The PDK used here is IHP SG13G2 with a modified .lib file: the timing, capacitance and power values were changed, while the .lef, .gds and wire RC files are unchanged. All results below are for the modified .lib, and differ from what the original PDK gives.

==> src/rtl/rg_port_sequencer.sv <==
// Fetches the RG1/RG2 operands through a shared single-port register file and arbitrates that port against writeback with a bounded starve count.
// Optional macro RG_BYPASS_EN forwards writes granted after an operand's read straight into op1/op2.
module rg_port_sequencer #(
  parameter int DATA_W     = 16,
  parameter int ADDR_W     = 5,
  parameter int STARVE_MAX = 4
) (
  input  logic              clk,
  input  logic              reset_n,
  input  logic [15:0]       MIDR_out,
  input  logic              fetch_start,
  output logic              fetch_busy,
  output logic              fetch_done,
  output logic [DATA_W-1:0] op1,
  output logic [DATA_W-1:0] op2,
  input  logic              wb_req,
  input  logic [ADDR_W-1:0] wb_addr,
  input  logic [DATA_W-1:0] wb_data,
  output logic              wb_ack,
  output logic [ADDR_W-1:0] rf_addr,
  output logic              rf_we,
  output logic [DATA_W-1:0] rf_wdata,
  input  logic [DATA_W-1:0] rf_rdata
);

  localparam int SW = $clog2(STARVE_MAX + 1);
  localparam logic [SW-1:0] SMAX = SW'(STARVE_MAX);

  typedef enum logic [1:0] {S_IDLE, S_RD1, S_RD2, S_WAIT} state_t;

  state_t            state_q, state_d;
  logic [ADDR_W-1:0] a1_q, a1_d, a2_q, a2_d;
  logic [SW-1:0]     starve_q, starve_d;
  logic              pend1_q, pend1_d, pend2_q, pend2_d;
  logic [DATA_W-1:0] op1_q, op1_d, op2_q, op2_d;
  logic              done_q, done_d;
  logic              read_want, wr_grant, rd_issue;
  logic [ADDR_W-1:0] rf_addr_c;
  logic              unused_midr;

  assign unused_midr = ^{MIDR_out[15:12], MIDR_out[1:0]};

  always_comb begin
    state_d  = state_q;
    a1_d     = a1_q;
    a2_d     = a2_q;
    done_d   = 1'b0;
    op1_d    = op1_q;
    op2_d    = op2_q;

    read_want = (state_q == S_RD1) || (state_q == S_RD2);
    wr_grant  = wb_req && (!read_want || (starve_q < SMAX));
    rd_issue  = read_want && !wr_grant;

    rf_addr_c = '0;
    if (wr_grant)                rf_addr_c = wb_addr;
    else if (state_q == S_RD1)   rf_addr_c = a1_q;
    else if (state_q == S_RD2)   rf_addr_c = a2_q;

    // Only consecutive write wins against a waiting read count towards starvation.
    starve_d = (read_want && wr_grant) ? starve_q + 1'b1 : '0;
    pend1_d  = rd_issue && (state_q == S_RD1);
    pend2_d  = rd_issue && (state_q == S_RD2);

    if (pend1_q) op1_d = rf_rdata;
    if (pend2_q) op2_d = rf_rdata;
`ifdef RG_BYPASS_EN
    // Write data overrides a same-cycle capture so the newest value survives.
    if (wr_grant && (wb_addr == a1_q) && ((state_q == S_RD2) || (state_q == S_WAIT)))
      op1_d = wb_data;
    if (wr_grant && (wb_addr == a2_q) && (state_q == S_WAIT))
      op2_d = wb_data;
`endif

    unique case (state_q)
      S_IDLE: begin
        if (fetch_start) begin
          a1_d    = ADDR_W'(MIDR_out[11:7]);
          a2_d    = ADDR_W'(MIDR_out[6:2]);
          state_d = S_RD1;
        end
      end
      S_RD1:  if (rd_issue) state_d = S_RD2;
      S_RD2:  if (rd_issue) state_d = S_WAIT;
      S_WAIT: begin
        done_d  = 1'b1;
        state_d = S_IDLE;
      end
      default: state_d = S_IDLE;
    endcase
  end

  always_ff @(posedge clk or negedge reset_n) begin
    if (!reset_n) begin
      state_q  <= S_IDLE;
      a1_q     <= '0;
      a2_q     <= '0;
      starve_q <= '0;
      pend1_q  <= 1'b0;
      pend2_q  <= 1'b0;
      op1_q    <= '0;
      op2_q    <= '0;
      done_q   <= 1'b0;
    end else begin
      state_q  <= state_d;
      a1_q     <= a1_d;
      a2_q     <= a2_d;
      starve_q <= starve_d;
      pend1_q  <= pend1_d;
      pend2_q  <= pend2_d;
      op1_q    <= op1_d;
      op2_q    <= op2_d;
      done_q   <= done_d;
    end
  end

  assign fetch_busy = (state_q != S_IDLE);
  assign fetch_done = done_q;
  assign op1        = op1_q;
  assign op2        = op2_q;
  assign wb_ack     = wr_grant;
  assign rf_we      = wr_grant;
  assign rf_addr    = rf_addr_c;
  assign rf_wdata   = wb_data;

endmodule

==> config.mk <==
export PLATFORM = ihp-sg13g2
export DESIGN_NAME = rg_port_sequencer
export DESIGN_NICKNAME = d
export VERILOG_FILES = /design/src/rtl/rg_port_sequencer.sv
export SDC_FILE = /design/constraint.sdc
export NUM_CORES = 1
export LEC_CHECK = 0
export ABC_AREA = 0
export ABC_CLOCK_PERIOD_IN_PS = 1370
export BUFFER_PORTS_ARGS = -buffer_cell sg13g2_buf_2
export CAP_MARGIN = 20
export CORE_MARGIN = 20
export CORE_UTILIZATION = 47
export CTS_CLUSTER_DIAMETER = 100
export DETAILED_ROUTE_END_ITERATION = 10
export LIB_FILES = /design/modified/sg13g2_stdcell_typ_1p20V_25C.lib
export PLACE_DENSITY = 0.81
export SYNTH_ARGS = -nofsm -noshare
export SYNTH_HDL_FRONTEND = slang
export SYNTH_SLANG_ARGS = --single-unit
==> constraint.sdc <==
create_clock -name clk -period 1.37 [get_ports clk]
set_input_delay 0.411 -clock clk [delete_from_list [all_inputs] [get_ports clk]]
set_output_delay 0.411 -clock clk [all_outputs]
set_load 0.02 [all_outputs]
==> ihp-sg13g2_excerpts/config.mk <==
# Some lines of ihp-sg13g2/config.mk
# A value set with ?= is a default, which the design's own settings replace.
export DONT_USE_CELLS += \
sg13g2_lgcp_1 \
sg13g2_sighold \
sg13g2_slgcp_1 \
sg13g2_dfrbp_2
export IO_PLACER_V ?= Metal2
export IO_PLACER_H ?= Metal3
export CORE_MARGIN ?= 17.5
export PLACE_DENSITY ?= 0.65
export MIN_ROUTING_LAYER    ?= Metal2
export MAX_ROUTING_LAYER    ?= Metal5
==> ihp-sg13g2_excerpts/tech.lef <==
# Some lines of ihp-sg13g2/lef/sg13g2_tech.lef
LAYER Metal2
  TYPE ROUTING ;
  DIRECTION VERTICAL ;
  PITCH 0.48 ;
  WIDTH 0.20 ;
END Metal2
LAYER Metal3
  TYPE ROUTING ;
  DIRECTION HORIZONTAL ;
  PITCH 0.42 ;
  WIDTH 0.20 ;
END Metal3
LAYER Metal4
  TYPE ROUTING ;
  DIRECTION VERTICAL ;
  PITCH 0.48 ;
  WIDTH 0.20 ;
END Metal4
LAYER Metal5
  TYPE ROUTING ;
  DIRECTION HORIZONTAL ;
  PITCH 0.42 ;
  WIDTH 0.20 ;
END Metal5
# Some lines of ihp-sg13g2/lef/sg13g2_stdcell.lef
SITE CoreSite
  CLASS CORE ;
  SIZE 0.48 BY 3.78 ;
END CoreSite
==> ihp-sg13g2_excerpts/setRC.tcl <==
# Some lines of ihp-sg13g2/setRC.tcl
# kohm/um and pF/um, for estimates until the routed wires are extracted.
set_layer_rc -layer Metal2 -resistance 2.53519E-03 -capacitance 1.69121E-04
set_layer_rc -layer Metal3 -resistance 1.54329E-03 -capacitance 1.82832E-04
set_layer_rc -layer Metal4 -resistance 6.31424E-04 -capacitance 1.66454E-04
set_layer_rc -layer Metal5 -resistance 6.84051E-04 -capacitance 8.57431E-05
set_wire_rc -signal -resistance 2.07259E-03 -capacitance 1.73072E-04
set_wire_rc -clock -resistance 2.48603E-03 -capacitance 1.44812E-04
==> ihp-sg13g2_excerpts/modified/cells.lib <==
/* Modified .lib (not the original IHP SG13G2 values) */
/* An excerpt, not the whole library; the values are the modified ones that the flow read. Cells:
   for some kinds of gate, the type with the most total area after synthesis of run 1. Some cells of
   the worst setup path after layout of run 1 are included. Delay tables are given for some arcs of
   that path, cut to the rows and columns near its slews and loads. Of an arc's conditions, only
   those that set its delay on the path are kept. The other tables are samples, cut to their first
   index points. Other cells, attributes and tables are omitted. */
/* /design/modified/sg13g2_stdcell_typ_1p20V_25C.lib (modified) */
library (sg13g2_stdcell_typ_1p20V_25C) {
  delay_model : table_lookup;
  capacitive_load_unit (1,pf);
  leakage_power_unit : "1pW";
  time_unit : "1ns";
  voltage_unit : "1V";
  input_threshold_pct_fall : 50;
  input_threshold_pct_rise : 50;
  nom_voltage : 1.2;
  output_threshold_pct_fall : 50;
  output_threshold_pct_rise : 50;
  slew_lower_threshold_pct_fall : 20;
  slew_lower_threshold_pct_rise : 20;
  slew_upper_threshold_pct_fall : 80;
  slew_upper_threshold_pct_rise : 80;
  power_lut_template (POWER_7x7ds1) {
    variable_1 : input_transition_time;
    variable_2 : total_output_net_capacitance;
  }
  lu_table_template (TIMING_DELAY_7x7ds1) {
    variable_1 : input_net_transition;
    variable_2 : total_output_net_capacitance;
  }
  power_lut_template (passive_POWER_7x1ds1) {
    variable_1 : input_transition_time;
  }
  cell (sg13g2_a21o_1) {
    area : 12.7008;
    pin (X) {
      direction : "output";
      function : "((A1*A2)+B1)";
      timing () {
        related_pin : "A1";
        timing_sense : positive_unate;
        timing_type : combinational;
        when : "!B1";
        cell_rise (TIMING_DELAY_7x7ds1) {
          index_1 ("0.0186, 0.0966");
          index_2 ("0.001, 0.0234");
          values ( \
            "0.103384, 0.193869", \
            "0.149303, 0.239948" \
          );
        }
      }
    }
    pin (A1) {
      direction : "input";
      capacitance : 0.00203818;
    }
    pin (A2) {
      direction : "input";
      capacitance : 0.00210551;
    }
    pin (B1) {
      direction : "input";
      capacitance : 0.00197372;
    }
  }
  cell (sg13g2_a221oi_1) {
    area : 14.5152;
    cell_leakage_power : 124.706;
    pin (Y) {
      direction : "output";
      function : "!((A1*A2)+(B1*B2)+C1)";
    }
    pin (A1) {
      direction : "input";
      capacitance : 0.00222491;
    }
    pin (A2) {
      direction : "input";
      capacitance : 0.00225185;
    }
    pin (B1) {
      direction : "input";
      capacitance : 0.0021934;
    }
    pin (B2) {
      direction : "input";
      capacitance : 0.00226544;
    }
    pin (C1) {
      direction : "input";
      capacitance : 0.00214193;
    }
  }
  cell (sg13g2_and4_1) {
    area : 14.5152;
    cell_leakage_power : 74.4354;
    pin (X) {
      direction : "output";
      function : "(A*B*C*D)";
      timing () {
        related_pin : "A";
        timing_sense : positive_unate;
        timing_type : combinational;
        cell_rise (TIMING_DELAY_7x7ds1) {
          index_1 ("0.0186, 0.0966");
          index_2 ("0.001, 0.0234, 0.039");
          values ( \
            "0.103543, 0.178951, 0.220418", \
            "0.130913, 0.206946, 0.248339" \
          );
        }
      }
    }
    pin (A) {
      direction : "input";
      capacitance : 0.0020617;
    }
    pin (B) {
      direction : "input";
      capacitance : 0.00217134;
    }
    pin (C) {
      direction : "input";
      capacitance : 0.00216734;
    }
    pin (D) {
      direction : "input";
      capacitance : 0.00217426;
    }
  }
  cell (sg13g2_buf_1) {
    area : 7.2576;
    cell_leakage_power : 86.0473;
    pin (X) {
      direction : "output";
      function : "A";
      internal_power () {
        related_pin : "A";
        rise_power (POWER_7x7ds1) {
          index_1 ("0.0186, 0.0966");
          index_2 ("0.001, 0.0234");
          values ( \
            "0.00388581, 0.00416461", \
            "0.00370127, 0.00392979" \
          );
        }
      }
    }
    pin (A) {
      direction : "input";
      capacitance : 0.00196915;
    }
  }
  cell (sg13g2_buf_2) {
    area : 9.072;
    pin (X) {
      direction : "output";
      function : "A";
      timing () {
        related_pin : "A";
        timing_sense : positive_unate;
        timing_type : combinational;
        cell_fall (TIMING_DELAY_7x7ds1) {
          index_1 ("0.0186, 0.0966");
          index_2 ("0.001, 0.0468");
          values ( \
            "0.0531115, 0.106634", \
            "0.084676, 0.13933" \
          );
        }
      }
    }
    pin (A) {
      direction : "input";
      capacitance : 0.00227876;
    }
  }
  cell (sg13g2_buf_8) {
    area : 23.5872;
    pin (X) {
      direction : "output";
      function : "A";
      timing () {
        related_pin : "A";
        timing_sense : positive_unate;
        timing_type : combinational;
        cell_rise (TIMING_DELAY_7x7ds1) {
          index_1 ("0.0186, 0.0966");
          index_2 ("0.001, 0.1872, 0.312");
          values ( \
            "0.0486072, 0.111979, 0.150143", \
            "0.0815003, 0.145895, 0.183929" \
          );
        }
      }
    }
    pin (A) {
      direction : "input";
      capacitance : 0.00745223;
    }
  }
  cell (sg13g2_dfrbpq_1) {
    area : 48.9888;
    cell_leakage_power : 382.887;
    pin (Q) {
      direction : "output";
      function : "IQ";
    }
    pin (CLK) {
      direction : "input";
      capacitance : 0.00282507;
      internal_power () {
        rise_power (passive_POWER_7x1ds1) {
          index_1 ("0.0186, 0.0966, 0.174");
          values ( \
            "0.00651761, 0.00628969, 0.00630527" \
          );
        }
      }
    }
    pin (D) {
      direction : "input";
      capacitance : 0.00144801;
    }
    pin (RESET_B) {
      direction : "input";
      capacitance : 0.00518839;
    }
    ff (IQ,IQN) {
      clear : "RESET_B'";
      clocked_on : "CLK";
      next_state : "D";
    }
  }
  cell (sg13g2_dfrbpq_2) {
    area : 50.8032;
    pin (Q) {
      direction : "output";
      function : "IQ";
      timing () {
        related_pin : "CLK";
        timing_sense : non_unate;
        timing_type : rising_edge;
        cell_rise (TIMING_DELAY_7x7ds1) {
          index_1 ("0.0186, 0.0966");
          index_2 ("0.001, 0.0468, 0.078");
          values ( \
            "0.20265, 0.289486, 0.342193", \
            "0.248084, 0.33491, 0.387576" \
          );
        }
      }
    }
    pin (CLK) {
      direction : "input";
      capacitance : 0.00283464;
    }
    pin (D) {
      direction : "input";
      capacitance : 0.00145175;
    }
    pin (RESET_B) {
      direction : "input";
      capacitance : 0.00523333;
    }
    ff (IQ,IQN) {
      clear : "RESET_B'";
      clocked_on : "CLK";
      next_state : "D";
    }
  }
  cell (sg13g2_inv_1) {
    area : 5.4432;
    cell_leakage_power : 31.5016;
    pin (Y) {
      direction : "output";
      function : "!(A)";
      timing () {
        related_pin : "A";
        timing_sense : negative_unate;
        timing_type : combinational;
        cell_rise (TIMING_DELAY_7x7ds1) {
          index_1 ("0.0186, 0.0966");
          index_2 ("0.001, 0.0234, 0.039");
          values ( \
            "0.0302301, 0.124798, 0.188361", \
            "0.0585551, 0.187247, 0.253343" \
          );
        }
      }
    }
    pin (A) {
      direction : "input";
      capacitance : 0.0029248;
    }
  }
  cell (sg13g2_mux2_1) {
    area : 18.144;
    cell_leakage_power : 169.974;
    pin (X) {
      direction : "output";
      function : "(!S*A0)+(S*A1)";
      timing () {
        related_pin : "S";
        timing_sense : negative_unate;
        timing_type : combinational;
        when : "(A0 * !A1)";
        cell_fall (TIMING_DELAY_7x7ds1) {
          index_1 ("0.0186, 0.0966");
          index_2 ("0.001, 0.0234, 0.039");
          values ( \
            "0.218999, 0.323401, 0.380481", \
            "0.271747, 0.376035, 0.433309" \
          );
        }
      }
      internal_power () {
        related_pin : "S";
        rise_power (POWER_7x7ds1) {
          index_1 ("0.0186, 0.0966");
          index_2 ("0.001, 0.0234");
          values ( \
            "0.00816909, 0.00851163", \
            "0.00808689, 0.00841206" \
          );
        }
      }
    }
    pin (A0) {
      direction : "input";
      capacitance : 0.00291958;
    }
    pin (A1) {
      direction : "input";
      capacitance : 0.00302884;
    }
    pin (S) {
      direction : "input";
      capacitance : 0.00530283;
    }
  }
  cell (sg13g2_nand3b_1) {
    area : 12.7008;
    cell_leakage_power : 104.929;
    pin (Y) {
      direction : "output";
      function : "!(!A_N*B*C)";
      timing () {
        related_pin : "A_N";
        timing_sense : positive_unate;
        timing_type : combinational;
        cell_rise (TIMING_DELAY_7x7ds1) {
          index_1 ("0.0186, 0.0966");
          index_2 ("0.001, 0.0234, 0.039");
          values ( \
            "0.0851072, 0.185225, 0.25239", \
            "0.136938, 0.238037, 0.305428" \
          );
        }
      }
    }
    pin (A_N) {
      direction : "input";
      capacitance : 0.00224479;
    }
    pin (B) {
      direction : "input";
      capacitance : 0.00300282;
    }
    pin (C) {
      direction : "input";
      capacitance : 0.00301974;
    }
  }
  cell (sg13g2_nor2_1) {
    area : 7.2576;
    cell_leakage_power : 59.7049;
    pin (Y) {
      direction : "output";
      function : "!(A+B)";
      timing () {
        related_pin : "A";
        timing_sense : negative_unate;
        timing_type : combinational;
        cell_rise (TIMING_DELAY_7x7ds1) {
          index_1 ("0.0186, 0.0966");
          index_2 ("0.001, 0.0234, 0.039");
          values ( \
            "0.0532738, 0.219605, 0.333624", \
            "0.0833255, 0.259131, 0.373534" \
          );
        }
      }
    }
    pin (A) {
      direction : "input";
      capacitance : 0.00261498;
    }
    pin (B) {
      direction : "input";
      capacitance : 0.00251039;
    }
  }
  cell (sg13g2_o21ai_1) {
    area : 9.072;
    cell_leakage_power : 83.5824;
    pin (Y) {
      direction : "output";
      function : "!((A1+A2)*B1)";
      timing () {
        related_pin : "A1";
        timing_sense : negative_unate;
        timing_type : combinational;
        cell_rise (TIMING_DELAY_7x7ds1) {
          index_1 ("0.0186, 0.0966");
          index_2 ("0.001, 0.0234, 0.039");
          values ( \
            "0.0721888, 0.241517, 0.357463", \
            "0.102976, 0.276515, 0.392766" \
          );
        }
      }
    }
    pin (A1) {
      direction : "input";
      capacitance : 0.0023938;
    }
    pin (A2) {
      direction : "input";
      capacitance : 0.00237183;
    }
    pin (B1) {
      direction : "input";
      capacitance : 0.00227884;
    }
  }
  cell (sg13g2_or2_2) {
    area : 10.8864;
    cell_leakage_power : 159.713;
    pin (X) {
      direction : "output";
      function : "(A+B)";
      timing () {
        related_pin : "A";
        timing_sense : positive_unate;
        timing_type : combinational;
        cell_rise (TIMING_DELAY_7x7ds1) {
          index_1 ("0.0186, 0.0966");
          index_2 ("0.001, 0.0468, 0.078");
          values ( \
            "0.055925, 0.116077, 0.152746", \
            "0.0908225, 0.15162, 0.188275" \
          );
        }
      }
    }
    pin (A) {
      direction : "input";
      capacitance : 0.00176838;
    }
    pin (B) {
      direction : "input";
      capacitance : 0.00164421;
    }
  }
  cell (sg13g2_xnor2_1) {
    area : 14.5152;
    cell_leakage_power : 144.128;
    pin (Y) {
      direction : "output";
      function : "!(A^B)";
    }
    pin (A) {
      direction : "input";
      capacitance : 0.00449743;
    }
    pin (B) {
      direction : "input";
      capacitance : 0.00407065;
    }
  }
  cell (sg13g2_xor2_1) {
    area : 14.5152;
    pin (X) {
      direction : "output";
      function : "(A^B)";
      timing () {
        related_pin : "B";
        timing_sense : positive_unate;
        timing_type : combinational;
        when : "!A";
        cell_rise (TIMING_DELAY_7x7ds1) {
          index_1 ("0.0186, 0.0966");
          index_2 ("0.001, 0.0234, 0.039");
          values ( \
            "0.0673729, 0.183012, 0.262995", \
            "0.0955584, 0.213152, 0.293813" \
          );
        }
      }
    }
    pin (A) {
      direction : "input";
      capacitance : 0.00459622;
    }
    pin (B) {
      direction : "input";
      capacitance : 0.00410849;
    }
  }
}
Results with the modified .lib:
# Word level (Yosys, flattened, before mapping)
# Cells that the tools add are included.
[classes]
add_sub_neg = 1
magnitude_cmp = 1
n_eq_ne = 6
n_mux = 9
n_reduce_logical = 13
[ops]
columns = ["operator", "count"]
rows = [
  ["$mux W5", 3],
  ["$pmux W2 S4", 1],
  ["$mux W2", 3],
  ["$ne A2 B2 Y1 const B", 3],
  ["$logic_and A1 B1 Y1", 5],
  ["$eq A2 B2 Y1 const B", 2],
  ["$add A3 B1 Y3 const B", 1],
  ["$lt A3 B3 Y1 const B", 1],
  ["$mux W3", 1],
  ["$reduce_and A3 Y1", 1],
  ["$eq A2 B1 Y1 const B", 1],
  ["$logic_not A1 Y1", 2],
  ["$logic_not A2 Y1", 1],
  ["$logic_or A1 B1 Y1", 2],
  ["$reduce_and A2 Y1", 1],
  ["$reduce_bool A2 Y1", 1],
  ["$mux W1", 1],
]
[word_totals]
ff_bits = 50
in_bits = 57
wordCells = 39

# Logic depth before layout (Yosys ltp)
# Gate-level depths: netlist of run 1.
[logic_depth]
ltp_word = 9
depth_mapped = 6
mapped_depth_nobuf = 4

# Least setup slack after synthesis of run 1
# No wires, ideal clock.
[synth_timing]
path_type = "flip-flop to output port"
start = "reg state_q[0]"
end = "out rf_addr[0]"
arrival_time_ns = 0.946
path_slack_ns = 0.013
stages_incl_launch_ff = 6
cell_sequence = "dfrbpq_1 -> buf_8 -> xor2_1 -> a21o_1 -> buf_8 -> mux2_1"
[synth_via]
elab_chain_len = 6
word_cells_on_any_way = 9
classes_between = "eq/ne: 2; mux: 3; reduce/logical: 4"
[synth_lines]
columns = ["item", "line", "text"]
rows = [
  ["start: declaration", "31", "state_t state_q, state_d;"],
  ["start signal: assignment", "105", "state_q <= state_d;"],
  ["$eq A2 B1 Y1 / $eq A2 B2 Y1 (equally long branches)", "51, 57, 58", ""],
  ["$logic_or A1 B1 Y1", "51", "read_want = (state_q == S_RD1) || (state_q == S_RD2);"],
  ["$logic_not A1 Y1", "52", "wr_grant = wb_req && (!read_want || (starve_q < SMAX));"],
  ["$logic_or A1 B1 Y1", "52", ""],
  ["$logic_and A1 B1 Y1", "52", ""],
  ["$mux W5 (*)", "56", "if (wr_grant) rf_addr_c = wb_addr;"],
  ["end: declaration", "20", "output logic [ADDR_W-1:0] rf_addr,"],
]
# Every way passes the cells marked *; elsewhere a longest branch is shown, timed or not.

# Final worst setup path of run 1
[layout_timing]
start = "reg state_q[0]"
end = "out rf_addr[2]"
# Same word-level chain as after synthesis.

# Cells and area after synthesis of run 1, for the excerpt's cell types
[synth_cell_usage]
columns = ["cell", "count", "total_area_um2"]
rows = [
  ["dfrbpq_1", 50, 2449.4],
  ["mux2_1", 37, 671.3],
  ["buf_1", 19, 137.9],
  ["buf_8", 4, 94.3],
  ["nand3b_1", 5, 63.5],
  ["o21ai_1", 6, 54.4],
  ["inv_1", 9, 49.0],
  ["nor2_1", 5, 36.3],
  ["buf_2", 2, 18.1],
  ["a221oi_1", 1, 14.5],
  ["and4_1", 1, 14.5],
  ["xnor2_1", 1, 14.5],
  ["xor2_1", 1, 14.5],
  ["a21o_1", 1, 12.7],
  ["or2_2", 1, 10.9],
  ["other types (5)", 16, 252.2],
  ["total", 159, 3908.2],
]

# Worst setup path after layout of run 1, arc by arc
# Extracted parasitics: loads include the wires, and delays are computed at the effective capacitance, not at the whole load.
[layout_path_start]
path_type = "flip-flop to output port"
launch_clock_arrival_ns = 0.1919
[layout_path_arcs]
columns = ["cell", "pins", "edge_in_out", "wire_delay_in_ns", "input_slew_ns", "fanout", "load_cap_pF", "arc_delay_ns", "out_arrival_ns"]
rows = [
  ["dfrbpq_2", "CLK -> Q", "rise -> rise", 0.0000, 0.0401, 4, 0.0146, 0.2410, 0.4328],
  ["xor2_1", "B -> X", "rise -> rise", 0.0001, 0.0519, 2, 0.0057, 0.1040, 0.5370],
  ["a21o_1", "A1 -> X", "rise -> rise", 0.0000, 0.0671, 1, 0.0097, 0.1669, 0.7039],
  ["buf_8", "A -> X", "rise -> rise", 0.0001, 0.0676, 6, 0.0471, 0.0844, 0.7885],
  ["mux2_1", "S -> X", "rise -> fall", 0.0017, 0.0326, 1, 0.0044, 0.2442, 1.0343],
  ["buf_2", "A -> X", "fall -> fall", 0.0000, 0.0614, 1, 0.0246, 0.0981, 1.1324],
]
[layout_path_end]
arrival_time_ns = 1.1328
required_ns = 0.9590
path_slack_ns = -0.1738

Results with the modified .lib:
==> flow_summary.ini, run 1 <==
[outcome]
status = finished, violations left
violations = negative setup slack

[power_and_ir_drop]
p_leak_uw = 0.145
ir_drop_uv = 4130
p_per_area_mw_per_mm2 = 839

[cts]
cts-htree-levels = 3
cts_tree = built
clock-sinks = 50
hold_buffers = 0
cts-root-buf = buf_4
clock_path_buffers = 2
insertion_delay_ns = 0.19
cts-buffers-inserted = 9
path_clk_slew_ns = 0.04

[floorplan]
die_area_mm2 = 0.0172
taps = 0
pin_count = 114
start_util_pct = 49.6
die_y_um = 131
core_area_mm2 = 0.00789
core.rowCount = 23
die-width_um = 131

[placed_design]
post-dp-hpwl_um = 5960
gp_congestion = 0.570
dp_slack_ns = -0.117
dp_cells = 234
port-buffer-count = 75

[global_routing]
grt_usage_pct = 5.86
grt_max_degree = 9
grt_pass1_wl_um = 10700
antenna_found_initial = 0
grt_pass1_vias = 1550
grt_overflow = 0

[routing]
num_vias = 1343
drtPass1Iterations = 3
metal4_wirelength_um = 15
drt-vias-per-instance = 5.33
dr_wl_metal3_um = 3720
ant_nets = 0
wl_per_cell_um = 28.7
route.layer.metal2.wl_um = 3490
drc = 0
wl_um = 7220
first_iter_violations = 46

[yosys]
syn_area_mm2 = 0.00391
yosys.area.top_type = dfrbpq_1
yosys_warnings = 1
synthesis.nets = 216
ys_seq_area_share_pct = 62.7
syn_inst = 159
post_synth.cell_area_avg_um2 = 24.6
synthTopCellsByArea = dfrbpq_1 63%, mux2_1 17%, mux2_2 5.1%
ys_types = 20
synth-seq-cells = 50
synth_top_cell_area_share_pct = 62.7

[flow_run]
drv_cap = 0

[timing]
final-setup-viol-count = 5
relSlewSlack_pct = 91.5
fmax_ghz = 0.648
fin_worst_skew_ns = 0.00232
finalMaxSlewViolations = 0
hold_viol = 0
period_needed_ns = 1.54
drv_fanout = 0
layout_worst_path_cycle_share_pct = 113
worst_slack_ns = -0.174
worstMarginPinSlew_ns = 0.214
rsz0062_at_grt = true

[final_layout]
final_common_cell = buf_2
diodes = 0
layout_common_cells = 83 x buf_2, 48 x dfrbpq_1, 37 x mux2_1
layout-area-overhead-vs-synth_pct = 21.7
drive_above_1_share_pct = 42.9
finalNetCount = 305
fin_cells = 252

[worst_setup_path]
required_ns = 0.96
critPathSlowestCell = dfrbpq_2
critPathMaxFanout = 6
crit_type = flip-flop to output port
crit_chain = xor2_1 > a21o_1 > buf_8 > mux2_1 > buf_2
end_kind = output port
worst_ep_arrival_time_ns = 1.13
critPathMaxStageDelay_ns = 0.24
cp-start-kind = flip-flop

[min_path]
min_path_type = flip-flop to flip-flop
per-layer routing:
layer   track usage (%)  part of all wire (%)
Metal5                0                     0
Metal4           0.0542                  0.21
Metal3             10.4                    51
Metal2             13.3                    48
where the power goes:
group | total, uW | internal, uW | switching (uW)
Clock | 480 | 174 | 306
Sequential | 1970 | 1730 | 241
Combinational | 1540 | 745 | 799
Total | 3990 | 2650 | 1350
cell usage after synthesis:
| master | n |
|---|---|
| dfrbpq_1 | 50 |
| mux2_1 | 37 |
| buf_1 | 19 |
| a21o_1 | 1 |
| nand2_1 | 1 |
| or2_2 | 1 |
| nor2b_1 | 2 |
| and2_1 | 1 |
| mux2_2 | 10 |
| buf_2 | 2 |
| o21ai_1 | 6 |
| nor2_1 | 5 |
| a221oi_1 | 1 |
| xnor2_1 | 1 |
| nand3b_1 | 5 |
| nand2b_1 | 2 |
| inv_1 | 9 |
| xor2_1 | 1 |
| buf_8 | 4 |
| and4_1 | 1 |
kinds of logic after synthesis:
family	synth area share [%]
xor gates and xnor gates	0.743
buffers and inverters	7.66
AOI/OAI and AO/OA	2.09
muxes	22.3
DFF	62.7
and+or+nand+nor	4.55
worst max-delay path: cells and delay by family (launching register included):
kind                   cells  cell delay [ns]
flip-flops                 1             0.24
multiplexers               1             0.24
buffers and inverters      2             0.18
AO/OA/AOI/OAI              1             0.17
XOR/XNOR                   1             0.10
stage by stage:
| step | utilization, % | total power [uW] | TNS, ns | cell area, um^2 | hold WS, ns |
|---|---|---|---|---|---|
| 6_report | 60.3 | 3990 | -0.845 | 4760 | 0.340 |
| 4_1_cts | 60.1 | 4040 | -0.880 | 4740 | 0.344 |
| 3_3_place_gp | 57.5 | 3460 | -0.504 | 4530 | 0.318 |
| 5_1_grt | 60.3 | 4250 | -1.33 | 4760 | 0.352 |
| 2_1_floorplan | - | 2970 | 0 | 3910 | 0.306 |
| 3_5_place_dp | 57.5 | 3510 | -0.567 | 4530 | 0.330 |
worst paths after layout:
check	startpoint	end	slack, ns	cells past startpoint
worst min register to register	starve_q[1]	starve_q[2]	0.34	1
min in group asynchronous	reset_n	a2_q[0]	0.46	1
worst min-delay path	starve_q[1]	starve_q[2]	0.34	1
worst max-delay path	state_q[0]	rf_addr[2]	-0.17	5
max in group asynchronous	reset_n	op1[9]	0.61	3
worst max register to register	state_q[1]	a2_q[4]	0.20	7
state kept, by name, summed over array words and instances (netlist names), 2 cells and up:
signal / count
a1_q: 5
a2_q: 5
op1: 16
op2: 16
starve_q: 3
state_q: 2
area by class of cell:
| cell class | instances | area [um^2] |
|---|---|---|
| multi-input combinational | 75 | 1160 |
| fill | 401 | 3130 |
| inverter | 9 | 50.8 |
| timing repair buffer | 103 | 931 |
| clock buffer | 9 | 131 |
| clock inverter | 6 | 32.7 |
| sequential | 50 | 2450 |
timing repair:
action                                  in CTS  in global routing
setup buffers                                2                  1
hold endpoints to repair                     0                  0
endpoints found under the setup margin       7                  7
pin swaps                                    2                  1
gates resized for setup                      5                  4
Power figures use the tool's default switching activity.
==> run 2, diff against run 1 <==
--- a/config.mk
+++ b/config.mk
@@ -6,15 +6,14 @@
 export NUM_CORES = 1
 export LEC_CHECK = 0
 export ABC_AREA = 0
-export ABC_CLOCK_PERIOD_IN_PS = 1370
+export ABC_CLOCK_PERIOD_IN_PS = 1400
 export BUFFER_PORTS_ARGS = -buffer_cell sg13g2_buf_2
 export CAP_MARGIN = 20
-export CORE_MARGIN = 20
-export CORE_UTILIZATION = 47
+export CORE_UTILIZATION = 43
 export CTS_CLUSTER_DIAMETER = 100
 export DETAILED_ROUTE_END_ITERATION = 10
 export LIB_FILES = /design/modified/sg13g2_stdcell_typ_1p20V_25C.lib
-export PLACE_DENSITY = 0.81
+export PLACE_DENSITY = 0.78
 export SYNTH_ARGS = -nofsm -noshare
 export SYNTH_HDL_FRONTEND = slang
 export SYNTH_SLANG_ARGS = --single-unit
==> constraint.sdc (replaced) <==
create_clock -name clk -period 1.4 [get_ports clk]
set_input_delay 0.42 -clock clk [delete_from_list [all_inputs] [get_ports clk]]
set_output_delay 0.42 -clock clk [all_outputs]
set_load 0.02 [all_outputs]
Results with the modified .lib:
==> run 2 against run 1 <==
The flow still finishes with violations (negative setup slack). Cell count is 0.79% lower. Largest power group unchanged. Cell area is 0.23% lower. Hold slack worse by 0.00093 ns. Critical path depth stayed put. Sequential share of layout area is 0.12 points higher. Die area is 1.3% lower. Clock power is 2% higher.
==> flow_summary.ini, run 2 (synthesis results as in run 1) <==
[routing]
ant_nets = 0
drt-vias-per-instance = 5.49
drc = 0
wl_per_cell_um = 28.4
first_iter_violations = 73
wl_um = 7110
metal4_wirelength_um = 16
dr_wl_metal3_um = 3700
drtPass1Iterations = 4
route.layer.metal2.wl_um = 3390
num_vias = 1372

[min_path]
hold_start = starve_q[1]
holdPathEnd = starve_q[2]
min_path_type = flip-flop to flip-flop
holdPathStages = 1

[cts]
clock_path_buffers = 2
cts_tree = built
hold_buffers = 0
insertion_delay_ns = 0.20
cts-buffers-inserted = 9
cts-root-buf = buf_4
cts-htree-levels = 3
clock-sinks = 50
path_clk_slew_ns = 0.04

[final_layout]
drive_above_1_share_pct = 42.8
layout-area-overhead-vs-synth_pct = 21.4
fin_area_mm2 = 0.00475
fin_cells = 250
fin_util_pct = 55.1
n_fill_cell = 458
final_common_cell = buf_2
layout_common_cells = 82 x buf_2, 48 x dfrbpq_1, 37 x mux2_1
diodes = 0
finalNetCount = 303

[power_and_ir_drop]
ir_drop_uv = 6050
p_per_area_mw_per_mm2 = 825
p_leak_uw = 0.172

[worst_setup_path]
r2r_slack_ns = 0.19
worst_ep_arrival_time_ns = 1.15
critPathMaxFanout = 6
r2r_end = a2_q[1]
r2r-start = state_q[0]
cp_top_family = flip-flops
required_ns = 0.98
end_kind = output port
r2r_cells = 7
critPathBufInv = 2
crit_chain = xor2_1 > a21o_1 > buf_8 > mux2_1 > buf_2
critPathSlowestCell = dfrbpq_2
cp-start-kind = flip-flop
crit_type = flip-flop to output port
critPathMaxStageDelay_ns = 0.25

[floorplan]
pin_count = 114
die_area_mm2 = 0.0170
taps = 0
start_util_pct = 45.3
core_area_mm2 = 0.00862
core.rowCount = 24
die-width_um = 130
die_y_um = 130

[global_routing]
grt_max_degree = 9
grt_pass1_wl_um = 11000
antenna_found_initial = 0
grt_overflow = 0
grt_usage_pct = 6.00
grt_pass1_vias = 1590

[timing]
fmax_ghz = 0.638
period_needed_ns = 1.57
fin_worst_skew_ns = 0.00220
relSlewSlack_pct = 89.4
drv_fanout = 0
worst_slack_ns = -0.167
rsz0062_at_grt = true
hold_viol = 0
layout_worst_path_cycle_share_pct = 112
worstMarginPinSlew_ns = 0.266
finalMaxSlewViolations = 0
final-setup-viol-count = 5

[placed_design]
gp_congestion = 0.549
dp_slack_ns = -0.106
post-dp-hpwl_um = 5670
port-buffer-count = 75
dp_cells = 230
postPlaceCellArea_mm2 = 0.00450

[outcome]
violations = negative setup slack
status = finished, violations left

[flow_run]
drv_cap = 0
[run 2: worst register-to-register path: stages, from the launching register on]
cell      delay (ns)
dfrbpq_2        0.24
buf_4           0.08
buf_1           0.07
nor2_1          0.11
inv_1           0.09
or2_2           0.13
buf_2           0.10
mux2_2          0.24
[run 2: where the power goes]
group | internal, uW | switching, uW | total (uW)
combinational | 728 | 780 | 1510
sequential | 1690 | 231 | 1920
clock | 171 | 318 | 489
[run 2: layout make-up]
type | instances | area [um^2] | share of cell area (%)
multi-input combinational | 75 | 1160 | 24.4
clock inverter | 6 | 32.7 | 0.688
clock buffer | 9 | 131 | 2.75
sequential | 50 | 2450 | 51.7
timing repair buffer | 101 | 922 | 19.4
inverter | 9 | 49.0 | 1.03
[run 2: per-stage QoR]
| step | hold slack [ns] | power, uW | setup TNS [ns] |
|---|---|---|---|
| after floorplan | 0.306 | 2900 | 0 |
| after global placement | 0.317 | 3360 | -0.456 |
| after detailed placement | 0.334 | 3410 | -0.495 |
| after CTS | 0.342 | 3930 | -0.807 |
| after global routing | 0.362 | 4190 | -1.41 |
| final | 0.339 | 3920 | -0.793 |
[run 2: timing repair]
action,CTS,global route
setup buffers,1,4
pin swaps,2,2
resized for setup,6,3
setup endpoints to repair,7,11
hold endpoints to repair,0,0
[run 2: metal layers]
layer / track usage [%] / up-vias / share of wire [%]
Metal2: 13.4 / 624 / 48
Metal1: - / 740 / -
Metal4: 0.0548 / 0 / 0.23
Metal5: 0 / - / 0
Metal3: 10.8 / 8 / 52
[run 2: worst max-delay path by stage]
stage | from | end | slack, ns | cells past startpoint
after detailed placement | wb_req | rf_addr[4] | -0.11 | 6
after global placement | wb_req | rf_addr[1] | -0.09 | 6
after floorplan | wb_req | wb_ack | 0.03 | 5
after CTS | state_q[0] | rf_addr[4] | -0.17 | 5
after global routing | state_q[1] | rf_addr[4] | -0.25 | 5
final | state_q[1] | rf_addr[4] | -0.17 | 5
